**src/rtl/rv32_pkg.sv**
```systemverilog
// Shared RV32 definitions for the fetch stage: word width, canonical NOP
// and the fetch FSM state encoding.
package rv32_pkg;

    localparam int unsigned XLEN = 32;

    localparam logic [XLEN-1:0] NOP_INSTR = 32'h0000_0013;
    localparam logic [XLEN-1:0] PC_STEP   = 32'd4;
    localparam logic [XLEN-1:0] WORD_MASK = 32'hFFFF_FFFC;

    typedef enum logic [1:0] {
        REQ  = 2'd0,
        WAIT = 2'd1,
        HOLD = 2'd2
    } fetch_state_e;

    function automatic logic [XLEN-1:0] word_align(input logic [XLEN-1:0] addr);
        return addr & WORD_MASK;
    endfunction

endpackage

```
**src/rtl/if_fetch_stage.sv**
```systemverilog
// Instruction fetch: owns the PC, issues one outstanding imem request at a
// time, and buffers the returned word until decode consumes it.
module if_fetch_stage
    import rv32_pkg::*;
#(
    parameter logic [31:0] RESET_PC = 32'h0000_0000
) (
    input  logic        clk,
    input  logic        reset,
    output logic        imem_req,
    output logic [31:0] imem_addr,
    input  logic        imem_gnt,
    input  logic        imem_rvalid,
    input  logic [31:0] imem_rdata,
    input  logic        stall,
    input  logic        redirect,
    input  logic [31:0] redirect_pc,
    output logic        valid_out,
    output logic [31:0] instr_out,
    output logic [31:0] pc_out,
    output logic [31:0] pc4_out
);

    fetch_state_e    state_q, state_d;
    logic [XLEN-1:0] pc_q, pc_d;
    logic            kill_q, kill_d;
    logic            valid_q, valid_d;
    logic [XLEN-1:0] instr_q, instr_d;
    logic [XLEN-1:0] pc_out_q, pc_out_d;
    logic [XLEN-1:0] pc4_q, pc4_d;

    logic [XLEN-1:0] pc_plus4;
    logic            consume;

    assign pc_plus4 = pc_q + PC_STEP;
    assign consume  = valid_q & ~stall;

    always_comb begin
        state_d  = state_q;
        pc_d     = pc_q;
        kill_d   = kill_q;
        valid_d  = valid_q;
        instr_d  = instr_q;
        pc_out_d = pc_out_q;
        pc4_d    = pc4_q;

        if (redirect) begin
            pc_d    = word_align(redirect_pc);
            valid_d = 1'b0;
            instr_d = NOP_INSTR;
            unique case (state_q)
                REQ: begin
                    // A grant on the redirect edge accepts the stale address;
                    // its response must be dropped later.
                    if (imem_gnt) begin
                        state_d = WAIT;
                        kill_d  = 1'b1;
                    end
                end
                WAIT: begin
                    if (imem_rvalid) begin
                        state_d = REQ;
                        kill_d  = 1'b0;
                    end else begin
                        kill_d  = 1'b1;
                    end
                end
                HOLD:    state_d = REQ;
                default: state_d = REQ;
            endcase
        end else begin
            unique case (state_q)
                REQ: begin
                    if (imem_gnt) begin
                        state_d = WAIT;
                    end
                end
                WAIT: begin
                    if (imem_rvalid) begin
                        if (kill_q) begin
                            kill_d  = 1'b0;
                            state_d = REQ;
                        end else begin
                            instr_d  = imem_rdata;
                            pc_out_d = pc_q;
                            pc4_d    = pc_plus4;
                            valid_d  = 1'b1;
                            pc_d     = pc_plus4;
                            state_d  = HOLD;
                        end
                    end
                end
                HOLD: begin
                    if (consume) begin
                        valid_d = 1'b0;
                        instr_d = NOP_INSTR;
                        state_d = REQ;
                    end
                end
                default: state_d = REQ;
            endcase
        end
    end

    always_ff @(posedge clk) begin
        if (reset) begin
            state_q  <= REQ;
            pc_q     <= RESET_PC;
            kill_q   <= 1'b0;
            valid_q  <= 1'b0;
            instr_q  <= NOP_INSTR;
            pc_out_q <= '0;
            pc4_q    <= '0;
        end else begin
            state_q  <= state_d;
            pc_q     <= pc_d;
            kill_q   <= kill_d;
            valid_q  <= valid_d;
            instr_q  <= instr_d;
            pc_out_q <= pc_out_d;
            pc4_q    <= pc4_d;
        end
    end

    assign imem_req  = (state_q == REQ);
    assign imem_addr = pc_q;
    assign valid_out = valid_q;
    assign instr_out = instr_q;
    assign pc_out    = pc_out_q;
    assign pc4_out   = pc4_q;

endmodule

```
**config.mk**
```make
export PLATFORM = ihp-sg13g2
export DESIGN_NAME = if_fetch_stage
export DESIGN_NICKNAME = d
export VERILOG_FILES = /design/src/rtl/rv32_pkg.sv /design/src/rtl/if_fetch_stage.sv
export SDC_FILE = /design/constraint.sdc
export NUM_CORES = 1
export LEC_CHECK = 0
export BUFFER_PORTS_ARGS = -buffer_cell sg13g2_buf_2
export CAP_MARGIN = 5
export CORE_MARGIN = 22
export CORE_UTILIZATION = 57
export DETAILED_ROUTE_END_ITERATION = 10
export PLACE_DENSITY_LB_ADDON = 0.15
export RECOVER_POWER = 100
export SLEW_MARGIN = 20
export SYNTH_ARGS = -nofsm -noshare
export SYNTH_HDL_FRONTEND = slang
export SYNTH_SLANG_ARGS = --single-unit
```
**constraint.sdc**
```tcl
create_clock -name clk -period 2.3 [get_ports clk]
set_input_delay 0.23 -clock clk [delete_from_list [all_inputs] [get_ports clk]]
set_output_delay 0.23 -clock clk [all_outputs]
set_load 0.02 [all_outputs]
```
; ---- After elaboration in Yosys (flattened, before gate mapping)
; Cells that the tools add are included.
[op_classes]
add_sub_neg = 1
n_eq_ne = 8
muxes = 26
n_bitwise = 4
n_reduce_logical = 12
[op_table]
columns = operator, n
row1 = 32-bit two-way mux, 7
row2 = 32-bit one-hot mux with 2 select lines, 1
row3 = "32-bit by 3-bit adder with 32-bit output, second input constant", 1
row4 = 2-bit two-way mux, 6
row5 = 4-bit AND reduction, 3
row6 = 1-bit two-way mux, 8
row7 = "2-bit inequality test, second input constant", 4
row8 = 2-bit nonzero test, 4
row9 = "3-bit inequality test, second input constant", 2
row10 = 2-bit one-hot mux with 3 select lines, 1
row11 = 3-bit AND reduction, 2
row12 = 1-bit one-hot mux with 2 select lines, 2
row13 = 2-bit one-hot mux with 2 select lines, 1
row14 = 1-bit NOT, 3
row15 = "2-bit by 1-bit equality test with 1-bit output, second input constant", 1
row16 = "2-bit equality test, second input constant", 1
row17 = 2-bit logical NOT, 1
row18 = 2-bit AND reduction, 1
row19 = 2-bit OR reduction, 1
row20 = 1-bit AND, 1
[totals]
reg_bits = 132
out_inout_bits = 130
elab_cells = 59

; ---- Depth between registers and ports, before layout
; Gate-level depths: netlist of run 1.
[logic_depth]
depth_word = 5
mapped_depth = 9
ltp_nobuf = 5

; ---- Worst setup path before layout of run 1
; OpenSTA, ideal clock, no wires.
[synth_timing]
kind = flip-flop to flip-flop
from = register pc_q[20] (netlist: imem_addr[20])
to = register pc_q[26] (netlist: imem_addr[26])
setup_ps = 122
arrival_ps = 1212
path_slack_ps = 965
stages_incl_launch_ff = 8
path_buffers = 2
cell_sequence = dfrbpq_1 > buf_8 > nand4_1 > nor4_2 > buf_8 > nand4_1 > xor2_1 > a21oi_2
[synth_via]
elab_chain_cells = 5
[synth_rtl]
columns = element, line_no
row1 = start: declaration, if_fetch_stage.sv:25  ; logic [XLEN-1:0] pc_q, pc_d;
row2 = start signal: assignment, if_fetch_stage.sv:116  ; pc_q <= pc_d;
row3 = 32-bit by 3-bit adder with 32-bit output, if_fetch_stage.sv:35  ; assign pc_plus4 = pc_q + PC_STEP;
row4 = 32-bit two-way mux, if_fetch_stage.sv:80  ; if (kill_q) begin
row5 = 32-bit two-way mux, if_fetch_stage.sv:79  ; if (imem_rvalid) begin
row6 = 32-bit two-way mux, if_fetch_stage.sv:72  ; unique case (state_q)
row7 = 32-bit two-way mux, if_fetch_stage.sv:47  ; if (redirect) begin
; Every way passes these cells. The select of a mux whose other input is x is not followed.
; A chain may end at the register's enable or synchronous reset.

; ---- Final worst setup path of run 1
[layout_timing]
from = register pc_q[12] (netlist: imem_addr[12])
to = register pc_q[25] (netlist: imem_addr[25])
; Same word-level chain as after synthesis.

==> flow_summary.json, run 1 <==
{
  "antenna_found_initial": 0,
  "arrival_ns": 2.10,
  "path_cells": "nand4_1 > nor4_1 > buf_1 > nand4_1 > xor2_1 > a21oi_1",
  "hold_path_class": "in2reg",
  "syn2layout_area_growth_pct": 32.4,
  "critPathSlowestCell": "nor4_1",
  "fin_crit_sh_pct": 80.9,
  "status": "complete, but fails checks",
  "grt_max_degree": 17,
  "synthDistinctLibCells": 31,
  "drive_above_1_share_pct": 11.3,
  "r2r_cells": 6,
  "r2r_start": "imem_addr[12]$_SDFFE_PP0P_",
  "cts_root_buf": "buf_8",
  "die_h_um": 186,
  "io_buffers": 191,
  "ir_worst_vdd_v": 0.00639,
  "drc_errors": 0,
  "cts-buffers-inserted": 49,
  "crit_path_max_incr_delay_ns": 0.51,
  "dr_total_vias": 5808,
  "grt_overflow": 0,
  "max_cap_violations": 0,
  "initial_core_util_pct": 57.8,
  "drtIter0Drc": 323,
  "cts.reportedPaths.clkPinSlew_ns": 0.02,
  "taps": 0,
  "routedWlPerCell_um": 26.8,
  "critPathKind": "reg2reg",
  "worst_slack_ns": 0.439,
  "n_antenna_cell": 0,
  "regToRegEndpoint": "imem_addr[25]$_SDFFE_PP0P_",
  "syn_inst": 684,
  "place_area_sq_um": 14000,
  "path_common_cell": "nand4_1",
  "hold_depth": 3,
  "hp-start": "redirect_pc[3]",
  "finalSetupViolCount": 0,
  "core_area_sq_um": 19800,
  "dp_hpwl_um": 22000,
  "fin_area_sq_um": 15200,
  "cp_max_fo": 8,
  "cts_tree": "done",
  "die_w_um": 186,
  "cp-start-kind": "flip-flop",
  "cp-end-kind": "flip-flop",
  "ys_seq_area_share_pct": 53.9,
  "finalPower_uw": 6320,
  "dr.pass1.iters": 4,
  "hold_end": "imem_addr[3]$_SDFFE_PP0P_",
  "critPathRequiredTime_ns": 2.53,
  "worst_pin_slew_ns": 0.630,
  "crit_buf_inv": 1,
  "fmax_mhz": 537,
  "finalClockSkew_ns": 0.00458,
  "layout_min_cycle_time_ns": 1.86,
  "drv_fanout": 1,
  "gp_congestion": 0.590,
  "clk_latency_ns": 0.36,
  "rsz0062_at_grt": "false",
  "clock_sinks": 126,
  "r2r_slack_ns": 0.44,
  "num_rows": 37,
  "cts_buffer_depth": 3,
  "final_nets": 1118,
  "slew_headroom_pct": 74.9,
  "grt_pass1_vias": 5914,
  "cts_hold_buf": 0,
  "die-area_sq_um": 34500,
  "cts_setup_buffers": 0,
  "place_ws_ns": 0.549,
  "h-tree-depth": 5,
  "cts-resized-gates": 0,
  "report.final.slew_viol_count": 0,
  "crit_family": "simple AND/OR/NAND/NOR gates",
  "p_per_area_nw_per_um2": 417,
  "yosys_warnings": 1,
  "vias_per_cell": 5.54,
  "final_antenna_net_count": 0,
  "drt_wl_total_um": 28100,
  "violations": "max-fanout violations",
  "grt_usage_pct": 11.0,
  "avgSynthCellArea_sq_um": 16.7,
  "finalSetupTns_ns": 0,
  "grt_pass1_wl_um": 42200,
  "syn_area_sq_um": 11500,
  "ios": 200,
  "p_leak_uw": 0.375,
  "ys_seq_elements": 126,
  "finalHoldViolCount": 0
}
-- power by group --
part | switching, uW | internal (uW) | total, uW
combinational | 219 | 116 | 335
sequential | 52.5 | 3050 | 3100
clock | 821 | 2060 | 2880
total | 1090 | 5230 | 6320
-- cells by family (layout without fill, tap and decap cells) --
logic type | after synthesis | in the layout | share of synthesized area [%]
compound gates | 162 | 162 | 13.4
buf+inv | 91 | 325 | 7.02
simple gates | 247 | 247 | 18.5
other cells | 2 | 132 | 0.127
xor+xnor | 56 | 56 | 7.10
flops | 126 | 126 | 53.9
-- cells in the mapped netlist (all sizes together) --
cell	number	share of area [%]
xor2	38	4.8
a22oi	29	2.7
nand2	95	6.0
buf	77	6.4
or2	2	0.16
and4	5	0.63
xnor2	18	2.3
a21oi	85	6.8
or4	1	0.13
nand3b	1	0.11
nor4	10	1.1
inv	14	0.67
nand3	16	1.3
and3	6	0.67
dfrbpq	126	54
and2	8	0.63
nor3	21	1.7
nand2b	2	0.16
o21ai	48	3.8
nor2	58	3.7
nand4	21	2.0
tiehi	1	0.063
tielo	1	0.063
or3	1	0.11
-- worst min-delay path, stage by stage --
cell     delay (ns)
buf_2          0.06
nand2_1        0.03
a21oi_1        0.05
-- routing by layer --
metal	part of all wire, %	vias up	wire length (um)	GRT usage (%)
Metal4	3.8	0	1060	0.412
Metal5	0	-	0	0
Metal1	-	3027	-	-
Metal2	53	2653	15000	28.8
Metal3	43	128	12100	16.4
-- state kept, by name (all words and copies together) (netlist names) --
name and cells:
pc4_out 30, instr_out 32, valid_out 1, imem_addr 30, pc_out 30, state_q 2, kill_q 1
-- cell usage in the layout, fill, tap and decap left out, drive strengths merged --
cell type and count:
and3 6, dfrbpq 126, or3 1, nor2 58, nand2 95, xor2 38, or4 1, nor3 21
xnor2 18, tielo 6, or2 2, nand3 16, and4 5, tiehi 126, nor4 10, nand2b 2
and2 8, nand3b 1, a21oi 85, nand4 21, a22oi 29, inv 16, o21ai 48, buf 309
-- metrics by stage --
step | instances | util (%) | hold slack, ns
3_5_place_dp | 997 | 70.5 | 0.291
6_report | 1048 | 76.5 | 0.0447
2_1_floorplan | 814 | - | 0.291
3_3_place_gp | 997 | 70.5 | 0.286
5_1_grt | 1048 | 76.5 | 0.0270
4_1_cts | 1048 | 78.2 | 0.0195
-- how the worst max path moves through the flow --
stage	end	start	depth (start not counted)	slack (ns)
after floorplan	imem_addr[26]$_SDFFE_PP0P_	imem_addr[20]$_SDFFE_PP0P_	7	0.97
after global placement	instr_out[19]$_SDFFE_PP0P_	imem_rvalid	10	0.63
after detailed placement	instr_out[26]$_SDFFE_PP0P_	imem_rvalid	10	0.55
after CTS	instr_out[26]$_SDFFE_PP0P_	state_q[0]$_SDFFE_PP0P_	9	0.57
after global routing	pc_out[26]$_SDFFE_PP0P_	kill_q$_SDFFE_PP0P_	9	0.27
final	imem_addr[25]$_SDFFE_PP0P_	imem_addr[12]$_SDFFE_PP0P_	6	0.44
-- layout make-up --
type | instances | area (sq um)
Clock inverter | 2 | 10.9
Inverter | 14 | 76.2
Sequential cell | 126 | 6170
Tie cell | 132 | 958
Multi-Input combinational cell | 465 | 4430
Fill cell | 921 | 4650
Clock buffer | 49 | 1500
Timing Repair Buffer | 260 | 2010
Note: power is estimated with default switching activity, not from simulation.
==> run 2, diff against run 1 <==
- CORE_UTILIZATION: 57 -> 48
- clock period: 2.3 -> 1.58 ns (I/O delays scaled with it)
==> run 2 against run 1 <==
Net effect:
- the run still ends with max-fanout violations unresolved
- worst setup slack worse by 0.36 ns
- critical path depth unchanged
- fmax up 24%
- non-clock buffer count up 88
- register-to-register slack worse by 0.36 ns
- total power up 47%
==> flow_summary.json, run 2 (synthesized netlist as in run 1, its figures left out) <==
{
  "status": "complete, but fails checks",
  "violations": "max-fanout violations",
  "critPathRequiredTime_ns": 1.82,
  "slew_headroom_pct": 86.1,
  "grt_pass1_vias": 6257,
  "core_area_sq_um": 23300,
  "hold_end": "imem_addr[13]$_SDFFE_PP0P_",
  "crit_start": "imem_addr[13]$_SDFFE_PP0P_",
  "io_buffers": 191,
  "dr_wl_metal4_um": 871,
  "die_w_um": 198,
  "num_rows": 40,
  "vias_per_cell": 5.33,
  "cp.depth": 6,
  "r2r_start": "imem_addr[13]$_SDFFE_PP0P_",
  "dr_total_vias": 6060,
  "finalHoldViolCount": 0,
  "fmax_mhz": 668,
  "hold_depth": 3,
  "worst_slack_ns": 0.0822,
  "cts-buffers-inserted": 49,
  "wl_metal2_um": 15200,
  "cts.reportedPaths.clkPinSlew_ns": 0.02,
  "crit_path_max_incr_delay_ns": 0.35,
  "rsz0062_at_grt": "false",
  "h-tree-depth": 5,
  "drv_fanout": 1,
  "cp_max_fo": 6,
  "cp-end-kind": "flip-flop",
  "grt_max_degree": 17,
  "p_per_area_nw_per_um2": 567,
  "p_leak_uw": 0.543,
  "r2r_cells": 6,
  "die-area_sq_um": 39400,
  "wl_metal3_um": 12900,
  "r2r_slack_ns": 0.08,
  "clk_latency_ns": 0.37,
  "drtIter0Drc": 292,
  "drt_wl_total_um": 29000,
  "cts_root_buf": "buf_8",
  "arrival_ns": 1.74,
  "cp-start-kind": "flip-flop",
  "final_common_cell": "buf_1",
  "grt_overflow": 0,
  "final_cell_mix": "213 x buf_1, 126 x dfrbpq_1, 126 x tiehi",
  "max_cap_violations": 0,
  "ios": 200,
  "drc_errors": 0,
  "grt_usage_pct": 9.93,
  "place_ws_ns": 0.161,
  "hold_path_class": "in2reg",
  "finalSetupTns_ns": 0,
  "n_antenna_cell": 0,
  "crit_family": "simple AND/OR/NAND/NOR gates",
  "largest_register_ffs": 32,
  "clock_sinks": 126,
  "crit_buf_inv": 1,
  "fin_crit_sh_pct": 94.8,
  "ir_worst_vdd_v": 0.00718,
  "report.final.slew_viol_count": 0,
  "finalSetupViolCount": 0,
  "critPathSlowestCell": "nor4_2",
  "grt_pass1_wl_um": 43800,
  "taps": 0,
  "worst_pin_slew_ns": 0.348,
  "dp_hpwl_um": 22000,
  "gp_congestion": 0.604,
  "syn2layout_area_growth_pct": 43.1,
  "cts_tree": "done",
  "regToRegEndpoint": "imem_addr[27]$_SDFFE_PP0P_",
  "layout_min_cycle_time_ns": 1.50,
  "final_antenna_net_count": 0,
  "final_nets": 1206,
  "drive_above_1_share_pct": 11.4,
  "dr.max_layer_used": "Metal4",
  "initial_core_util_pct": 49.2,
  "dr.pass1.iters": 4,
  "critPathKind": "reg2reg",
  "routedWlPerCell_um": 25.6,
  "cts_buffer_depth": 3,
  "path_common_cell": "nand4_1",
  "hp-start": "redirect_pc[13]",
  "die_h_um": 198,
  "finalClockSkew_ns": 0.00582,
  "path_cells": "nand4_1 > nor4_2 > buf_1 > nand4_1 > xor2_1 > a21oi_1",
  "antenna_found_initial": 0
}
[run 2: changes by cell type in the layout (fill, tap and decap cells not counted), sizes merged]
cell,change
dlygate4sd3,+59
buf,+29
[run 2: routing by layer]
layer	GRT usage (%)	up-vias
Metal1	-	3200
Metal2	25.0	2736
Metal3	15.5	124
Metal4	0.340	0
Metal5	0	-
[run 2: what timing repair did]
item	4_1_cts	5_1_grt
hold endpoints to repair	57	1
gates resized for setup	0	1
endpoints found under the setup margin	0	2
setup buffers	0	2
hold buffers	58	1
[run 2: per-stage QoR]
stage | cell area [sq um] | utilization, % | power (uW) | hold slack (ns) | std cells
global route | 16400 | 70.3 | 9570 | 0.000107 | 1136
finish | 16400 | 70.3 | 9300 | 0.0102 | 1136
detailed placement | 14100 | 60.7 | 5060 | 0.291 | 1024
floorplan | 12400 | - | 4850 | 0.268 | 814
global placement | 14100 | 60.7 | 5050 | 0.286 | 1024
CTS | 16600 | 71.2 | 9340 | 0.000565 | 1133
[run 2: final cells by class]
class | count | area (sq um)
clock buffer | 49 | 1500
tie | 132 | 958
clock inverter | 2 | 10.9
sequential | 126 | 6170
timing repair buffer | 348 | 3210
inverter | 14 | 76.2
fill | 1128 | 6910
multi-input combinational | 465 | 4450
[run 2: tightest hold or removal path, delay by kind of cell]
kind | cells | cell delay (ns)
compound gates | 2 | 0.13
buf+inv | 1 | 0.06
[run 2: how the worst max path moves through the flow]
stage                            endpoint  slack (ns)
3_5_place_dp   imem_addr[29]$_SDFFE_PP0P_        0.16
4_1_cts        imem_addr[29]$_SDFFE_PP0P_        0.13
6_report       imem_addr[27]$_SDFFE_PP0P_        0.08
3_3_place_gp   imem_addr[29]$_SDFFE_PP0P_        0.17
5_1_grt        imem_addr[29]$_SDFFE_PP0P_       0.009
2_1_floorplan  imem_addr[26]$_SDFFE_PP0P_        0.25
[run 2: power breakdown]
part           switching, uW  internal (uW)  total [uW]
logic                    357            259         616
registers               57.7           4440        4500
clock network           1190           3000        4180
total                   1600           7700        9300
==> run 3, diff against run 2 <==
- SETUP_SLACK_MARGIN: not set -> 0.3
==> run 3 against run 2 <==
Net effect:
- core utilization rose by 2.3 points
- clock power about the same
- count of clock-buffer cells in the layout up 4
- worst setup slack improved by 0.12 ns
- the run still ends with max-fanout violations unresolved
- total power up 0.56%
- critical path depth did not move
- sequential power is essentially flat
==> flow_summary.json, run 3 (synthesized netlist as in run 1, its figures left out) <==
{
  "status": "complete, but fails checks",
  "violations": "max-fanout violations",
  "dr_total_vias": 6176,
  "fillers": 1157,
  "final_antenna_net_count": 0,
  "cp_max_fo": 8,
  "combPwrFrac_pct": 6.9,
  "clk_latency_ns": 0.36,
  "initial_core_util_pct": 49.2,
  "worst_pin_slew_ns": 0.277,
  "io_buffers": 191,
  "drv_fanout": 1,
  "dp_hpwl_um": 21700,
  "drtIter0Drc": 291,
  "critPathKind": "reg2reg",
  "antenna_found_initial": 0,
  "cts_root_buf": "buf_8",
  "seqPwrFrac_pct": 48.2,
  "ir_worst_vdd_v": 0.00830,
  "dr.pass1.iters": 4,
  "drt_wl_total_um": 29500,
  "max_cap_violations": 0,
  "syn2layout_area_growth_pct": 47.8,
  "fin_crit_sh_pct": 87.1,
  "die_h_um": 198,
  "place_inst": 1020,
  "largest_register_ffs": 32,
  "routedWlPerCell_um": 24.9,
  "finalSetupViolCount": 0,
  "die-area_sq_um": 39400,
  "final_common_cell": "buf_1",
  "p_leak_uw": 0.505,
  "ios": 200,
  "drc_errors": 0,
  "wl_metal2_um": 15700,
  "arrival_ns": 1.61,
  "n_antenna_cell": 0,
  "slew_headroom_pct": 89.0,
  "clock_sinks": 126,
  "layout_min_cycle_time_ns": 1.38,
  "num_rows": 40,
  "grt_pass1_vias": 6280,
  "vias_per_cell": 5.21,
  "hold_path_class": "in2reg",
  "report.final.slew_viol_count": 0,
  "p_per_area_nw_per_um2": 553,
  "p_clk_share_pct": 45.0,
  "grt_pass1_wl_um": 44100,
  "grt_max_degree": 17,
  "power.switching_uw": 1600,
  "cp-end-kind": "flip-flop",
  "wl_metal3_um": 13000,
  "fin_cells": 1185,
  "final_cell_mix": "245 x buf_1, 126 x tiehi, 115 x dfrbpq_1",
  "final_nets": 1251,
  "gp_congestion": 0.590,
  "cp-start-kind": "flip-flop",
  "taps": 0,
  "finalClockSkew_ns": 0.00433,
  "utilization_pct": 72.6,
  "grt_overflow": 0,
  "cts_tree": "done",
  "cts-buffers-inserted": 49,
  "fmax_mhz": 726,
  "cts_buffer_depth": 3,
  "die_w_um": 198,
  "dr_wl_metal4_um": 842,
  "rsz0062_at_grt": "true",
  "internal_power_uw": 7750,
  "cts.reportedPaths.clkPinSlew_ns": 0.02,
  "grt_usage_pct": 9.95,
  "finalHoldViolCount": 0,
  "h-tree-depth": 5,
  "finalSetupTns_ns": 0,
  "switching_share_pct": 17.1,
  "core_area_sq_um": 23300,
  "drive_above_1_share_pct": 13.8,
  "critPathRequiredTime_ns": 1.82
}
-- run 3: cell types whose count changed in the layout (fill, tap and decap cells not counted), sizes merged --
cell	previous run	this run
buf	338	385
dlygate4sd3	59	61
-- run 3: final cells by class --
type | count | area [sq um] | share of cell area, %
multi-input combinational | 465 | 4490 | 26.5
inverter | 14 | 78.0 | 0.461
tie | 132 | 958 | 5.66
clock buffer | 53 | 1530 | 9.06
sequential | 126 | 6190 | 36.6
clock inverter | 2 | 10.9 | 0.0643
timing repair buffer | 393 | 3660 | 21.6
-- run 3: worst max-delay path, stage by stage (launching register included) --
cell      delay (ns)
dfrbpq_1        0.32
nand2_1         0.15
nor3_1          0.14
buf_1           0.22
nand4_1         0.20
xor2_1          0.13
a21oi_1         0.09
-- run 3: what timing repair did --
item	4_1_cts	5_1_grt
setup endpoints to repair	116	107
pin swaps	12	15
hold endpoints to repair	60	1
setup buffers	22	27
gates cloned	0	0
gates resized for setup	28	32
hold buffers	60	1
-- run 3: worst paths after layout --
kind,start,to,slack (ns),cells past startpoint
setup / recovery,imem_addr[10]$_SDFFE_PP0P_,imem_addr[21]$_SDFFE_PP0P_,0.20,6
hold / removal,imem_rdata[0],instr_out[0]$_SDFFE_PP1P_,0.02,3
setup reg to reg,imem_addr[10]$_SDFFE_PP0P_,imem_addr[21]$_SDFFE_PP0P_,0.20,6
hold reg to reg,pc_out[13]$_SDFFE_PP0P_,pc_out[13]$_SDFFE_PP0P_,0.29,2
-- run 3: power by group through the flow --
| stage | registers [uW] | clock network [uW] | logic [uW] |
|---|---|---|---|
| after floorplan | 4570 | 0 | 288 |
| after global placement | 4530 | 0 | 518 |
| after detailed placement | 4540 | 0 | 522 |
| after CTS | 4510 | 4240 | 630 |
| after global routing | 4510 | 4420 | 707 |
| final | 4500 | 4200 | 644 |
-- run 3: stage by stage --
step / power [uW] / worst slack, ns / hold WS (ns) / area (sq um)
6_report: 9350 / 0.203 / 0.0215 / 16900
5_1_grt: 9640 / 0.109 / 0.0108 / 16900
4_1_cts: 9380 / 0.299 / 0.000752 / 16900
3_5_place_dp: 5060 / 0.122 / 0.289 / 14100
3_3_place_gp: 5050 / 0.162 / 0.285 / 14100
2_1_floorplan: 4860 / 0.287 / 0.268 / 12500
-- run 3: routing by layer --
metal	global-route usage [%]	part of all wire [%]	up-vias
Metal5	0	0	-
Metal4	0	2.9	0
Metal3	15.6	44	126
Metal2	25.2	53	2752
Metal1	-	-	3298
